<file path="src/rtl/decode_pkg.sv">
// Shared x86 prefix encodings, segment override codes and accumulator states for the decode front end.
// Pure definitions: no latency, no flow control.
package decode_pkg;

  localparam logic [7:0] PFX_ES    = 8'h26;
  localparam logic [7:0] PFX_CS    = 8'h2E;
  localparam logic [7:0] PFX_SS    = 8'h36;
  localparam logic [7:0] PFX_DS    = 8'h3E;
  localparam logic [7:0] PFX_FS    = 8'h64;
  localparam logic [7:0] PFX_GS    = 8'h65;
  localparam logic [7:0] PFX_OPSZ  = 8'h66;
  localparam logic [7:0] PFX_ADSZ  = 8'h67;
  localparam logic [7:0] PFX_LOCK  = 8'hF0;
  localparam logic [7:0] PFX_REPNE = 8'hF2;
  localparam logic [7:0] PFX_REP   = 8'hF3;

  typedef enum logic [2:0] {
    SEG_ES   = 3'd0,
    SEG_CS   = 3'd1,
    SEG_SS   = 3'd2,
    SEG_DS   = 3'd3,
    SEG_FS   = 3'd4,
    SEG_GS   = 3'd5,
    SEG_NONE = 3'd7
  } seg_t;

  typedef enum logic {
    ACCUM = 1'b0,
    HOLD  = 1'b1
  } pfx_state_t;

endpackage

</file>
<file path="src/rtl/prefix_byte_classify.sv">
// Combinational decode of one instruction byte into prefix class flags and segment code.
// Zero latency; no flow control.
module prefix_byte_classify
  import decode_pkg::*;
(
  input  logic [7:0] in_byte,
  output logic       is_prefix,
  output logic       is_seg,
  output logic [2:0] seg,
  output logic       is_opsz,
  output logic       is_adsz,
  output logic       is_lock,
  output logic       is_rep,
  output logic       is_repne
);

  always_comb begin
    is_seg   = 1'b1;
    seg      = SEG_NONE;
    is_opsz  = 1'b0;
    is_adsz  = 1'b0;
    is_lock  = 1'b0;
    is_rep   = 1'b0;
    is_repne = 1'b0;
    case (in_byte)
      PFX_ES:    seg = SEG_ES;
      PFX_CS:    seg = SEG_CS;
      PFX_SS:    seg = SEG_SS;
      PFX_DS:    seg = SEG_DS;
      PFX_FS:    seg = SEG_FS;
      PFX_GS:    seg = SEG_GS;
      default:   is_seg = 1'b0;
    endcase
    case (in_byte)
      PFX_OPSZ:  is_opsz  = 1'b1;
      PFX_ADSZ:  is_adsz  = 1'b1;
      PFX_LOCK:  is_lock  = 1'b1;
      PFX_REP:   is_rep   = 1'b1;
      PFX_REPNE: is_repne = 1'b1;
      default:   ;
    endcase
    is_prefix = is_seg | is_opsz | is_adsz | is_lock | is_rep | is_repne;
  end

endmodule

</file>
<file path="src/rtl/decode_prefix_accumulator.sv">
// Folds a run of x86 prefix bytes into one bundle emitted with the opcode byte; bundle valid the cycle after opcode accept.
// Byte input stalls (in_ready=0) while a bundle is held awaiting out_ready.
module decode_prefix_accumulator
  import decode_pkg::*;
#(
  parameter int MAX_PREFIX = 14,
  parameter int COUNT_W    = $clog2(MAX_PREFIX + 1)
) (
  input  logic               clock,
  input  logic               reset,
  input  logic               flush,
  input  logic               default_size_32,
  input  logic               in_valid,
  input  logic [7:0]         in_byte,
  output logic               in_ready,
  output logic               out_valid,
  input  logic               out_ready,
  output logic [7:0]         out_opcode,
  output logic               out_operand_size_32,
  output logic               out_address_size_32,
  output logic               out_lock,
  output logic               out_rep,
  output logic               out_repne,
  output logic [2:0]         out_segment,
  output logic [COUNT_W-1:0] out_prefix_count,
  output logic               out_fault
);

  pfx_state_t         r_state;
  pfx_state_t         w_state_nxt;
  logic [7:0]         r_opcode;
  logic               r_default;
  logic               r_op_pfx;
  logic               r_ad_pfx;
  logic               r_lock;
  logic               r_rep;
  logic               r_repne;
  logic [2:0]         r_segment;
  logic [COUNT_W-1:0] r_count;
  logic               r_fault;

  logic       w_is_prefix, w_is_seg, w_is_opsz, w_is_adsz;
  logic       w_is_lock, w_is_rep, w_is_repne;
  logic [2:0] w_seg;
  logic       w_take_pfx, w_overflow, w_take_op, w_release;

  prefix_byte_classify u_classify (
    .in_byte   (in_byte),
    .is_prefix (w_is_prefix),
    .is_seg    (w_is_seg),
    .seg       (w_seg),
    .is_opsz   (w_is_opsz),
    .is_adsz   (w_is_adsz),
    .is_lock   (w_is_lock),
    .is_rep    (w_is_rep),
    .is_repne  (w_is_repne)
  );

  always_comb begin
    w_take_pfx  = 1'b0;
    w_overflow  = 1'b0;
    w_take_op   = 1'b0;
    w_release   = 1'b0;
    w_state_nxt = r_state;
    case (r_state)
      ACCUM: begin
        if (in_valid) begin
          if (!w_is_prefix) begin
            w_take_op   = 1'b1;
            w_state_nxt = HOLD;
          end else if (r_count == COUNT_W'(MAX_PREFIX)) begin
            w_overflow  = 1'b1;
            w_state_nxt = HOLD;
          end else begin
            w_take_pfx  = 1'b1;
          end
        end
      end
      HOLD: begin
        if (out_ready) begin
          w_release   = 1'b1;
          w_state_nxt = ACCUM;
        end
      end
      default: w_state_nxt = ACCUM;
    endcase
  end

  always_ff @(posedge clock) begin
    if (reset || flush) r_state <= ACCUM;
    else                r_state <= w_state_nxt;
  end

  // Flush clears the latched default too, so a flushed front end looks freshly reset.
  always_ff @(posedge clock) begin
    if (reset || flush) begin
      r_opcode  <= 8'h00;
      r_default <= 1'b0;
      r_op_pfx  <= 1'b0;
      r_ad_pfx  <= 1'b0;
      r_lock    <= 1'b0;
      r_rep     <= 1'b0;
      r_repne   <= 1'b0;
      r_segment <= SEG_NONE;
      r_count   <= '0;
      r_fault   <= 1'b0;
    end else if (w_release) begin
      r_op_pfx  <= 1'b0;
      r_ad_pfx  <= 1'b0;
      r_lock    <= 1'b0;
      r_rep     <= 1'b0;
      r_repne   <= 1'b0;
      r_segment <= SEG_NONE;
      r_count   <= '0;
      r_fault   <= 1'b0;
    end else if (w_take_op) begin
      r_opcode  <= in_byte;
      r_default <= default_size_32;
    end else if (w_overflow) begin
      r_opcode  <= in_byte;
      r_fault   <= 1'b1;
    end else if (w_take_pfx) begin
      r_count <= r_count + 1'b1;
      if (w_is_opsz)  r_op_pfx  <= 1'b1;
      if (w_is_adsz)  r_ad_pfx  <= 1'b1;
      if (w_is_lock)  r_lock    <= 1'b1;
      if (w_is_seg)   r_segment <= w_seg;
      if (w_is_rep) begin
        r_rep   <= 1'b1;
        r_repne <= 1'b0;
      end
      if (w_is_repne) begin
        r_rep   <= 1'b0;
        r_repne <= 1'b1;
      end
    end
  end

  assign in_ready            = (r_state == ACCUM);
  assign out_valid           = (r_state == HOLD);
  assign out_opcode          = r_opcode;
  assign out_operand_size_32 = r_default ^ r_op_pfx;
  assign out_address_size_32 = r_default ^ r_ad_pfx;
  assign out_lock            = r_lock;
  assign out_rep             = r_rep;
  assign out_repne           = r_repne;
  assign out_segment         = r_segment;
  assign out_prefix_count    = r_count;
  assign out_fault           = r_fault;

endmodule

</file>
<file path="config.mk">
export PLATFORM = asap7
export DESIGN_NAME = decode_prefix_accumulator
export DESIGN_NICKNAME = d
export VERILOG_FILES = /design/src/rtl/decode_pkg.sv /design/src/rtl/prefix_byte_classify.sv /design/src/rtl/decode_prefix_accumulator.sv
export SDC_FILE = /design/constraint.sdc
export NUM_CORES = 1
export LEC_CHECK = 0
export BUFFER_PORTS_ARGS = -buffer_cell BUFx2_ASAP7_75t_R
export CAP_MARGIN = 20
export CORE_UTILIZATION = 40
export CORNER = BC
export DETAILED_ROUTE_END_ITERATION = 8
export HOLD_SLACK_MARGIN = 12.0
export PLACE_DENSITY = 0.68
export SLEW_MARGIN = 20
export SYNTH_ARGS = -nofsm -noshare
export SYNTH_HDL_FRONTEND = slang
export SYNTH_SLANG_ARGS = --single-unit
</file>
<file path="constraint.sdc">
# times in ps, capacitances in fF
create_clock -name clock -period 220 [get_ports clock]
set_clock_uncertainty 20 [all_clocks]
set_input_delay 11 -clock clock [delete_from_list [all_inputs] [get_ports clock]]
set_output_delay 11 -clock clock [all_outputs]
set_load 2 [all_outputs]
</file>
==> insert_results.sql, run 1 <==
INSERT INTO impl_metrics (metric_group, metric, value, unit) VALUES
('critical_path', 'start_kind', 'flip-flop', ''),
('finish', 'fillerInstances', '240', ''),
('placement', 'port_buffers', '36', ''),
('global_route', 'grt_pass1_wl', '712', 'um'),
('synth', 'synthesis.yosys.warnings', '1', ''),
('min_path', 'hold-path-endpoint', 'out_segment[1]', ''),
('global_route', 'grt_max_degree', '14', ''),
('global_route', 'grt_pass1_vias', '1596', ''),
('flow_run', 'cap_viol_max_count', '0', ''),
('power_and_ir_drop', 'power_report.internal_total', '0.244', 'mW'),
('min_path', 'min_path_type', 'primary input to flip-flop', ''),
('timing', 'setup_total_negative_slack', '0', 'ps'),
('detailed_routing', 'dr_total_vias', '1627', ''),
('placement', 'place_worst_setup_slack', '15.0', 'ps'),
('timing', 'rsz0062_at_grt', 'false', ''),
('critical_path', 'timing.setup.critical_path_class', 'flip-flop to flip-flop', ''),
('critical_path', 'critical_path.max_fanout', '11', ''),
('floorplan', 'design.die.area', '78.7', 'sq um'),
('cts', 'cts.sinks', '23', ''),
('cts', 'ctsHtreeMaxLevel', '1', ''),
('finish', 'layout.nets', '243', ''),
('global_route', 'grt_overflow', '0', ''),
('timing', 'min_period', '211', 'ps'),
('detailed_routing', 'm4RoutedLength', '36', 'um'),
('finish', 'drive_gt1_frac', '0.548', ''),
('detailed_routing', 'wl_m3', '224', 'um'),
('power_and_ir_drop', 'power_density', '12600', 'mW/mm^2'),
('timing', 'finalSetupViolations', '0', ''),
('power_and_ir_drop', 'comb_power_share', '0.202', ''),
('synth', 'syn_area_per_cell', '0.127', 'sq um'),
('power_and_ir_drop', 'vdd.ir_drop.worst', '3450', 'uV'),
('synth', 'netlist-cell-type-count', '32', ''),
('floorplan', 'placement_rows', '25', ''),
('outcome', 'outcome', 'complete, no violations', ''),
('global_route', 'grtUsageTotal', '0.0712', ''),
('synth', 'synth_fp_nets', '163', ''),
('detailed_routing', 'drt-wirelength-per-cell', '1.57', 'um'),
('floorplan', 'die_width', '8.87', 'um'),
('floorplan', 'start_util', '0.411', ''),
('detailed_routing', 'dr.first_iter.drc_count', '24', ''),
('detailed_routing', 'detailedRoute.firstPassIterationCount', '2', ''),
('floorplan', 'num_io_pins', '37', ''),
('min_path', 'worstHoldPathCells', '5', ''),
('finish', 'commonest_cells_after_routing_fill_and_taps_aside', '80 x BUFx2_ASAP7_75t_R, 29 x INVx1_ASAP7_75t_R, 23 x DFFHQNx1_ASAP7_75t_R', ''),
('critical_path', 'end_kind', 'flip-flop', ''),
('power_and_ir_drop', 'share_of_total_power_consumed_by_net_switching', '0.259', ''),
('synth', 'number_of_synthesized_register_bits', '23', ''),
('cts', 'cts_made_buffers', '3', ''),
('min_path', 'worstHoldStart', 'in_byte[5]', ''),
('detailed_routing', 'total_routed_wire_length_on_the_m2_layer', '166', 'um'),
('cts', 'cts_setup_buffers', '0', ''),
('finish', 'syn2layout_area_growth', '38.1', '%'),
('finish', 'n_antenna_cell', '0', ''),
('power_and_ir_drop', 'clock_power_share', '0.305', ''),
('finish', 'mostFrequentLayoutCell', 'BUFx2_ASAP7_75t_R', ''),
('synth', 'netlist_area', '18.9', 'sq um'),
('synth', 'netlist_instances', '149', ''),
('timing', 'fmax', '4740', 'MHz'),
('critical_path', 'reg2regPathDepth', '7', ''),
('cts', 'worstSkewPairLatency', '37', 'ps'),
('detailed_routing', 'postRouteAntennaNets', '0', ''),
('detailed_routing', 'route.detailed.vias_per_inst', '5.85', ''),
('cts', 'cts_tree', 'done', ''),
('synth', 'synth.area.top_cells', 'DFFHQNx1_ASAP7_75t_R 36%, INVx1_ASAP7_75t_R 6.7%, NAND2x1_ASAP7_75t_R 5.1%', ''),
('placement', 'place.detailed.hpwl', '308', 'um'),
('synth', 'synth-seq-area-share', '0.355', ''),
('critical_path', 'worstPathRequired', '231', 'ps'),
('timing', 'timing.max_slew.rel_slack', '0.866', ''),
('power_and_ir_drop', 'seq_power_share', '0.493', ''),
('timing', 'slew_violations', '0', ''),
('cts', 'worst_setup_hold_path_clk_slew', '30', 'ps');
[flip-flops by register name, indices dropped and copies added, names as in the netlist]
name	flops
out_segment	3
r_ad_pfx	1
out_rep	1
out_prefix_count	4
out_lock	1
out_repne	1
out_opcode	8
r_op_pfx	1
out_fault	1
r_default	1
out_valid	1
[what timing repair did]
item	in CTS	in global routing
gates resized for setup	0	1
endpoints found under the hold margin	23	0
hold buffers	41	0
setup endpoints to repair	0	1
[worst max-delay path, cell delays in order, from the launching register on]
cell and delay (ps):
DFFHQNx1_ASAP7_75t_R 53, INVx2_ASAP7_75t_R 15, OR4x2_ASAP7_75t_R 44, AND4x2_ASAP7_75t_R 24, AND2x2_ASAP7_75t_R 16, BUFx2_ASAP7_75t_R 14
NOR2x1_ASAP7_75t_R 7, BUFx2_ASAP7_75t_R 13
[power by group through the flow]
stage | Clock, mW | Combinational [mW] | Sequential (mW)
finish | 0.100 | 0.0667 | 0.163
detailed placement | 0 | 0.0535 | 0.169
floorplan | 0 | 0.0374 | 0.169
CTS | 0.101 | 0.0662 | 0.162
global route | 0.106 | 0.0694 | 0.163
global placement | 0 | 0.0529 | 0.169
[worst max path at each step]
stage	start	end
2_1_floorplan	out_valid	out_prefix_count[3]
3_3_place_gp	out_prefix_count[0]	out_segment[1]
3_5_place_dp	out_prefix_count[0]	out_segment[1]
4_1_cts	out_prefix_count[0]	out_repne
5_1_grt	out_prefix_count[0]	out_repne
6_report	out_prefix_count[0]	out_repne
[final cells by class]
class	instances	area [sq um]	area share
Timing Repair Buffer	82	6.05	0.232
Inverter	31	1.39	0.0531
Sequential cell	23	6.71	0.257
Clock buffer	4	0.452	0.0173
Tap cell	50	1.46	0.0559
Multi-Input combinational cell	88	10.0	0.385
[per-stage QoR]
step	hold slack [ps]	std cells	utilization	instance area, sq um
global route	13.0	278	0.568	26.1
CTS	12.3	278	0.568	26.1
floorplan	-3.11	149	-	18.9
global placement	13.9	233	0.493	22.6
detailed placement	14.5	233	0.493	22.6
finish	12.7	278	0.568	26.1
[layer usage]
| layer | share of wire | GRT usage | up-vias |
|---|---|---|---|
| M2 | 0.38 | 0.147 | 861 |
| M6 | 0 | 0 | 0 |
| M7 | 0 | 0 | - |
| M1 | - | - | 663 |
| M5 | 0.023 | 0.0166 | 0 |
| M3 | 0.51 | 0.154 | 85 |
| M4 | 0.082 | 0.0243 | 18 |
[cell families (layout without fill, tap and decap cells)]
kind of cell	count (synthesis)	in the layout	share of synthesized area
AND/OR/NAND/NOR	46	46	0.253
AO/OA/AOI/OAI	40	40	0.261
buffers and inverters	38	117	0.114
flip-flops	23	23	0.355
XOR/XNOR	2	2	0.0170
[synthesized netlist by cell type]
cell,count
XOR2x2_ASAP7_75t_R,2
INVx2_ASAP7_75t_R,2
AOI221x1_ASAP7_75t_R,1
BUFx12f_ASAP7_75t_R,1
OR3x2_ASAP7_75t_R,1
AO32x2_ASAP7_75t_R,1
INVx1_ASAP7_75t_R,29
AO32x1_ASAP7_75t_R,2
AO21x1_ASAP7_75t_R,9
NAND2x1_ASAP7_75t_R,11
AND2x4_ASAP7_75t_R,1
BUFx6f_ASAP7_75t_R,1
AND4x1_ASAP7_75t_R,1
AO31x2_ASAP7_75t_R,3
NOR2x1_ASAP7_75t_R,6
AOI21x1_ASAP7_75t_R,2
AO211x2_ASAP7_75t_R,1
AO221x1_ASAP7_75t_R,2
AND3x1_ASAP7_75t_R,6
AO21x2_ASAP7_75t_R,1
OA211x2_ASAP7_75t_R,8
AND4x2_ASAP7_75t_R,1
AND2x2_ASAP7_75t_R,5
OR3x1_ASAP7_75t_R,4
OA21x2_ASAP7_75t_R,6
OR4x1_ASAP7_75t_R,4
AND5x2_ASAP7_75t_R,2
AND3x4_ASAP7_75t_R,1
AND3x2_ASAP7_75t_R,3
OAI21x1_ASAP7_75t_R,4
BUFx2_ASAP7_75t_R,5
DFFHQNx1_ASAP7_75t_R,23
(Power assumes the default switching activity.)
==> run 2, diff against run 1 <==
--- a/config.mk
+++ b/config.mk
@@ -13,3 +13,3 @@
 export HOLD_SLACK_MARGIN = 12.0
-export PLACE_DENSITY = 0.68
+export PLACE_DENSITY = 0.62
 export SLEW_MARGIN = 20
--- a/constraint.sdc
+++ b/constraint.sdc
@@ -5,2 +5,2 @@
 set_output_delay 11 -clock clock [all_outputs]
-set_load 2 [all_outputs]
+set_load 1 [all_outputs]
==> run 2 against run 1 <==
Compared with the run above: sequential share of layout area decreased by 0.24 points; global-route usage about the same; sequential power about the same; setup slack improved by 7.8 ps; sequential cell count unchanged; die area unchanged; critical path depth increased by 4; via count increased by 0.98%; design area increased by 0.95%; non-clock buffer count increased by 3; count of clock-buffer cells in the layout unchanged; utilization increased by 0.54 points; critical path type is now primary input to flip-flop.
==> insert_results.sql, run 2 (synthesis results as in run 1) <==
INSERT INTO impl_metrics (metric_group, metric, value, unit) VALUES
('cts', 'cts_made_buffers', '3', ''),
('cts', 'cts_tree', 'done', ''),
('timing', 'timing_worst_slew_pin_value', '49.6', 'ps'),
('cts', 'worst_setup_hold_path_clk_slew', '31', 'ps'),
('power_and_ir_drop', 'overall_power_after_layout', '0.327', 'mW'),
('cts', 'cts_resized', '0', ''),
('power_and_ir_drop', 'vdd.ir_drop.worst', '2690', 'uV'),
('cts', 'clock_tree.root_cell', 'BUFx2_ASAP7_75t_R', ''),
('timing', 'final-hold-violation-count', '0', ''),
('detailed_routing', 'drt-wirelength-per-cell', '1.56', 'um'),
('detailed_routing', 'detailedRoute.firstPassIterationCount', '2', ''),
('outcome', 'outcome', 'complete, no violations', ''),
('finish', 'layout.nets', '246', ''),
('critical_path', 'timing.setup.critical_path_class', 'primary input to flip-flop', ''),
('floorplan', 'die_width', '8.87', 'um'),
('timing', 'setup_total_negative_slack', '0', 'ps'),
('global_route', 'grt_overflow', '0', ''),
('detailed_routing', 'route.detailed.vias_per_inst', '5.85', ''),
('finish', 'commonest_cells_after_routing_fill_and_taps_aside', '80 x BUFx2_ASAP7_75t_R, 29 x INVx1_ASAP7_75t_R, 23 x DFFHQNx1_ASAP7_75t_R', ''),
('flow_run', 'cap_viol_max_count', '0', ''),
('floorplan', 'num_io_pins', '37', ''),
('placement', 'place_worst_setup_slack', '12.9', 'ps'),
('finish', 'n_antenna_cell', '0', ''),
('critical_path', 'critical_path.max_fanout', '9', ''),
('timing', 'fmax', '4920', 'MHz'),
('detailed_routing', 'routed_wirelength', '438', 'um'),
('timing', 'timing.max_slew.rel_slack', '0.845', ''),
('global_route', 'grtUsageTotal', '0.0713', ''),
('placement', 'place.detailed.hpwl', '307', 'um'),
('critical_path', 'arrival', '212', 'ps'),
('detailed_routing', 'postRouteAntennaNets', '0', ''),
('critical_path', 'worstPathRequired', '229', 'ps'),
('detailed_routing', 'drc', '0', ''),
('critical_path', 'start_kind', 'primary input', ''),
('placement', 'place_area', '22.9', 'sq um'),
('global_route', 'grt_max_degree', '14', ''),
('finish', 'drive_gt1_frac', '0.550', ''),
('floorplan', 'start_util', '0.411', ''),
('floorplan', 'placement_rows', '25', ''),
('timing', 'rsz0062_at_grt', 'false', ''),
('detailed_routing', 'dr.first_iter.drc_count', '57', ''),
('critical_path', 'end_kind', 'flip-flop', ''),
('timing', 'min_period', '203', 'ps'),
('finish', 'finish.instance_area', '26.3', 'sq um'),
('cts', 'cts-root-to-sink-buffers', '2', ''),
('timing', 'final_worst_path_period_share', '0.924', ''),
('floorplan', 'core-area', '45.9', 'sq um'),
('timing', 'slew_violations', '0', ''),
('global_route', 'grt_pass1_vias', '1640', ''),
('finish', 'syn2layout_area_growth', '39.5', '%'),
('power_and_ir_drop', 'power_leakage', '16.7', 'nW'),
('placement', 'port_buffers', '36', ''),
('min_path', 'min_path_type', 'primary input to flip-flop', ''),
('global_route', 'grt_pass1_wl', '714', 'um'),
('finish', 'number_of_flip_flops_under_the_largest_register_name', '8', ''),
('timing', 'finalSetupViolations', '0', ''),
('floorplan', 'die_h', '8.87', 'um'),
('timing', 'postLayoutSetupSlackWorst', '16.6', 'ps'),
('floorplan', 'design.die.area', '78.7', 'sq um'),
('cts', 'worstSkewPairLatency', '37', 'ps'),
('finish', 'mostFrequentLayoutCell', 'BUFx2_ASAP7_75t_R', ''),
('detailed_routing', 'dr_total_vias', '1643', ''),
('power_and_ir_drop', 'power_density', '12400', 'mW/mm^2'),
('cts', 'cts.sinks', '23', ''),
('cts', 'ctsHtreeMaxLevel', '1', ''),
('placement', 'globalplace.congestion', '0.501', '');
[run 2: changes by cell type in the layout (fill, tap and decap cells not counted)]
cell	change
BUFx3_ASAP7_75t_R	+3
OR4x1_ASAP7_75t_R	+1
OR4x2_ASAP7_75t_R	-1
[run 2: power by group]
group	total (mW)	switching, mW	internal [mW]	leakage [nW]
clock network	0.100	0.0504	0.0495	0.359
logic	0.0650	0.0314	0.0336	12.7
registers	0.162	0.00157	0.161	3.65
total	0.327	0.0834	0.244	16.7
[run 2: final timing paths]
path / slack, ps / from / cells past startpoint / to
max: 17 / in_byte[4] / 11 / r_default
min: 15 / in_byte[0] / 6 / out_repne
max reg2reg: 22 / out_prefix_count[0] / 6 / out_segment[1]
min reg2reg: 27 / out_opcode[5] / 2 / out_opcode[5]
[run 2: timing repair]
action | CTS | global route
hold endpoints to repair | 23 | 0
setup buffers | 0 | 0
hold buffers | 41 | 0
[run 2: cell type report]
type	count	area [sq um]
Fill cell	250	19.6
Multi-Input combinational cell	88	10.0
Tap cell	50	1.46
Clock buffer	4	0.452
Timing Repair Buffer	85	6.31
Inverter	31	1.39
Sequential cell	23	6.71
[run 2: critical path, stage by stage]
cell and delay (ps):
BUFx2_ASAP7_75t_R 11, BUFx2_ASAP7_75t_R 12, BUFx2_ASAP7_75t_R 16, INVx1_ASAP7_75t_R 12
AND5x2_ASAP7_75t_R 32, AO221x1_ASAP7_75t_R 34, BUFx3_ASAP7_75t_R 25, OR3x2_ASAP7_75t_R 15
BUFx2_ASAP7_75t_R 12, AND3x1_ASAP7_75t_R 17, BUFx2_ASAP7_75t_R 13
[run 2: metrics by stage]
| stage | instances | hold WS, ps | utilization |
|---|---|---|---|
| finish | 281 | 14.6 | 0.573 |
| CTS | 281 | 13.3 | 0.573 |
| floorplan | 149 | -3.11 | - |
| global route | 281 | 13.9 | 0.573 |
| detailed placement | 236 | 14.0 | 0.498 |
| global placement | 236 | 14.2 | 0.498 |
[run 2: metal layers]
layer / global-route usage / wire length (um) / vias to the layer above / share of wire
M1: - / - / 669 / -
M2: 0.153 / 171 / 868 / 0.39
M3: 0.146 / 214 / 83 / 0.49
M4: 0.0248 / 39 / 23 / 0.089
M5: 0.0210 / 12 / 0 / 0.027
M6: 0 / 0 / 0 / 0
M7: 0 / 0 / - / 0
==> run 3, diff against run 2 <==
Settings changed: CORE_UTILIZATION 40 to 53, PLACE_DENSITY 0.62 to 0.78, SETUP_SLACK_MARGIN from default to 40.0.
==> run 3 against run 2 <==
Compared with the run above: global-route usage grew 1.8 points; critical endpoint is now out_repne; largest power group unchanged; clock power shrank 28%; via count shrank 1.9%; register-to-register slack gained 19 ps; sequential cell count is the same.
==> insert_results.sql, run 3 (synthesis results as in run 1) <==
INSERT INTO impl_metrics (metric_group, metric, value, unit) VALUES
('critical_path', 'cp.buffers_inverters', '2', ''),
('finish', 'drive_gt1_frac', '0.565', ''),
('power_and_ir_drop', 'clock_power_share', '0.239', ''),
('power_and_ir_drop', 'power_leakage', '17.1', 'nW'),
('critical_path', 'reg2reg_slack', '41', 'ps'),
('detailed_routing', 'route.detailed.vias_per_inst', '5.88', ''),
('floorplan', 'die_width', '7.97', 'um'),
('timing', 'final-hold-violation-count', '0', ''),
('critical_path', 'critical_path.max_fanout', '5', ''),
('timing', 'hold_ws', '15.1', 'ps'),
('critical_path', 'timing.critical_path.slowest_stage_cell', 'DFFHQNx1_ASAP7_75t_R', ''),
('finish', 'fillerInstances', '159', ''),
('finish', 'syn2layout_area_growth', '39.5', '%'),
('critical_path', 'critical_path_cell_count', '6', ''),
('power_and_ir_drop', 'seq_power_share', '0.538', ''),
('cts', 'worstSkewPairLatency', '36', 'ps'),
('critical_path', 'crit_path_cell_trace', 'INVx2, OR4x2, AND4x2, AND2x4, NOR2x1, BUFx3', ''),
('critical_path', 'worstPathRequired', '231', 'ps'),
('power_and_ir_drop', 'comb_power_share', '0.223', ''),
('cts', 'cts.sinks', '23', ''),
('critical_path', 'end_kind', 'flip-flop', ''),
('detailed_routing', 'routed_wirelength', '427', 'um'),
('detailed_routing', 'wl_m3', '215', 'um'),
('timing', 'finalSetupViolations', '0', ''),
('global_route', 'grt_max_degree', '14', ''),
('finish', 'layout.nets', '247', ''),
('power_and_ir_drop', 'share_of_total_power_consumed_by_net_switching', '0.271', ''),
('power_and_ir_drop', 'power_density', '11500', 'mW/mm^2'),
('finish', 'mostFrequentLayoutCell', 'BUFx2_ASAP7_75t_R', ''),
('detailed_routing', 'dr.first_iter.drc_count', '49', ''),
('flow_run', 'cap_viol_max_count', '0', ''),
('power_and_ir_drop', 'overall_power_after_layout', '0.303', 'mW'),
('cts', 'cts_made_buffers', '3', ''),
('floorplan', 'placement_rows', '21', ''),
('detailed_routing', 'postRouteAntennaNets', '0', ''),
('finish', 'commonest_cells_after_routing_fill_and_taps_aside', '78 x BUFx2_ASAP7_75t_R, 29 x INVx1_ASAP7_75t_R, 22 x DFFHQNx1_ASAP7_75t_R', ''),
('timing', 'setup_total_negative_slack', '0', 'ps'),
('cts', 'clock_tree.root_cell', 'BUFx2_ASAP7_75t_R', ''),
('floorplan', 'num_io_pins', '37', ''),
('floorplan', 'core-area', '33.7', 'sq um'),
('critical_path', 'arrival', '190', 'ps'),
('floorplan', 'start_util', '0.561', ''),
('critical_path', 'slowest_cell_delay_on_critical_path', '46', 'ps'),
('timing', 'final_worst_path_period_share', '0.812', ''),
('detailed_routing', 'dr_total_vias', '1612', ''),
('floorplan', 'design.die.area', '63.5', 'sq um'),
('placement', 'place.detailed.hpwl', '288', 'um'),
('placement', 'place_worst_setup_slack', '20.9', 'ps'),
('global_route', 'grt_pass1_vias', '1661', ''),
('timing', 'slew_violations', '0', ''),
('detailed_routing', 'drt-wirelength-per-cell', '1.56', 'um'),
('finish', 'finish.instance_area', '26.3', 'sq um'),
('detailed_routing', 'drc', '0', ''),
('finish', 'ff_latch_area', '6.72', 'sq um'),
('outcome', 'outcome', 'complete, no violations', ''),
('placement', 'place_area', '22.5', 'sq um'),
('min_path', 'min_path_type', 'primary input to flip-flop', ''),
('critical_path', 'reg2regPathDepth', '6', ''),
('critical_path', 'timing.setup.critical_path_class', 'flip-flop to flip-flop', ''),
('cts', 'ctsHtreeMaxLevel', '1', ''),
('global_route', 'grt_pass1_wl', '699', 'um'),
('finish', 'multi_input_logic_area', '10.2', 'sq um'),
('power_and_ir_drop', 'power_switching', '0.0821', 'mW'),
('critical_path', 'crit-reg2reg-launch', 'out_prefix_count[0]', ''),
('timing', 'postLayoutSetupSlackWorst', '41.3', 'ps'),
('floorplan', 'die_h', '7.97', 'um'),
('placement', 'port_buffers', '36', ''),
('timing', 'fmax', '5600', 'MHz'),
('critical_path', 'start_kind', 'flip-flop', ''),
('cts', 'cts_tree', 'done', ''),
('detailed_routing', 'detailedRoute.firstPassIterationCount', '3', ''),
('detailed_routing', 'm4RoutedLength', '38', 'um'),
('critical_path', 'worstSetupEndpoint', 'out_repne', ''),
('global_route', 'grtUsageTotal', '0.0889', ''),
('critical_path', 'regToRegEndpoint', 'out_repne', ''),
('global_route', 'grt_overflow', '0', ''),
('timing', 'timing.max_slew.rel_slack', '0.867', ''),
('power_and_ir_drop', 'power_report.internal_total', '0.221', 'mW'),
('cts', 'worst_setup_hold_path_clk_slew', '29', 'ps'),
('timing', 'min_period', '179', 'ps'),
('critical_path', 'worstSetupStartpoint', 'out_prefix_count[0]', ''),
('finish', 'n_antenna_cell', '0', ''),
('power_and_ir_drop', 'vdd.ir_drop.worst', '3450', 'uV'),
('placement', 'globalplace.congestion', '0.508', ''),
('timing', 'rsz0062_at_grt', 'true', ''),
('timing', 'timing_worst_slew_pin_value', '42.7', 'ps'),
('detailed_routing', 'total_routed_wire_length_on_the_m2_layer', '154', 'um'),
('critical_path', 'critical_path_s_top_delay_family', 'simple AND/OR/NAND/NOR gates', ''),
('cts', 'cts-root-to-sink-buffers', '2', ''),
('finish', 'number_of_flip_flops_under_the_largest_register_name', '8', '');
-- run 3: cell types whose count changed in the layout (fill, tap and decap cells not counted), moves of 2 or more --
cell	previous run	this run
AND2x2_ASAP7_75t_R	5	3
BUFx2_ASAP7_75t_R	80	78
BUFx3_ASAP7_75t_R	8	11
AND2x4_ASAP7_75t_R	1	3
-- run 3: metal layers --
metal | global-route usage | vias to the layer above | share of wire
M7 | 0 | - | 0
M6 | 0 | 0 | 0
M5 | 0.0323 | 0 | 0.042
M4 | 0.0294 | 21 | 0.089
M3 | 0.195 | 106 | 0.50
M2 | 0.177 | 814 | 0.36
M1 | - | 671 | -
-- run 3: power groups by stage --
stage                     Combinational [mW]  Clock, mW  Sequential, mW
after floorplan                       0.0377          0           0.168
after global placement                0.0505          0           0.169
after detailed placement              0.0509          0           0.169
after CTS                             0.0650     0.0734           0.163
after global routing                  0.0702     0.0753           0.163
final                                 0.0675     0.0724           0.163
-- run 3: worst min path at each step --
| stage | startpoint | depth (start not counted) | endpoint | slack, ps |
|---|---|---|---|---|
| 4_1_cts | in_byte[2] | 5 | out_segment[1] | 14 |
| 2_1_floorplan | in_byte[4] | 1 | out_segment[1] | -3 |
| 3_5_place_dp | in_byte[4] | 2 | out_segment[1] | 14 |
| 3_3_place_gp | in_byte[4] | 2 | out_segment[1] | 14 |
| 5_1_grt | in_byte[2] | 5 | out_segment[1] | 16 |
| 6_report | in_byte[2] | 5 | out_segment[1] | 15 |
-- run 3: metrics by stage --
step	instances	utilization
3_5_place_dp	224	0.668
6_report	274	0.782
2_1_floorplan	149	-
5_1_grt	274	0.782
4_1_cts	270	0.768
3_3_place_gp	224	0.668
-- run 3: area by class of cell --
type,instances,area share
multi-input combinational,88,0.388
clock buffer,4,0.0111
inverter,31,0.0526
timing repair buffer,86,0.247
sequential,23,0.255
tap,42,0.0465
-- run 3: what timing repair did --
action,CTS,global route
endpoints found under the setup margin,14,11
hold buffers,40,0
setup buffers,2,4
gates resized for setup,1,5
endpoints found under the hold margin,23,0
pin swaps,1,4
-- run 3: worst reg2reg max path, stage delays in order (launching register included) --
cell and delay (ps):
DFFHQNx1_ASAP7_75t_R 46, INVx2_ASAP7_75t_R 10, OR4x2_ASAP7_75t_R 40, AND4x2_ASAP7_75t_R 23, AND2x4_ASAP7_75t_R 16, NOR2x1_ASAP7_75t_R 7, BUFx3_ASAP7_75t_R 13
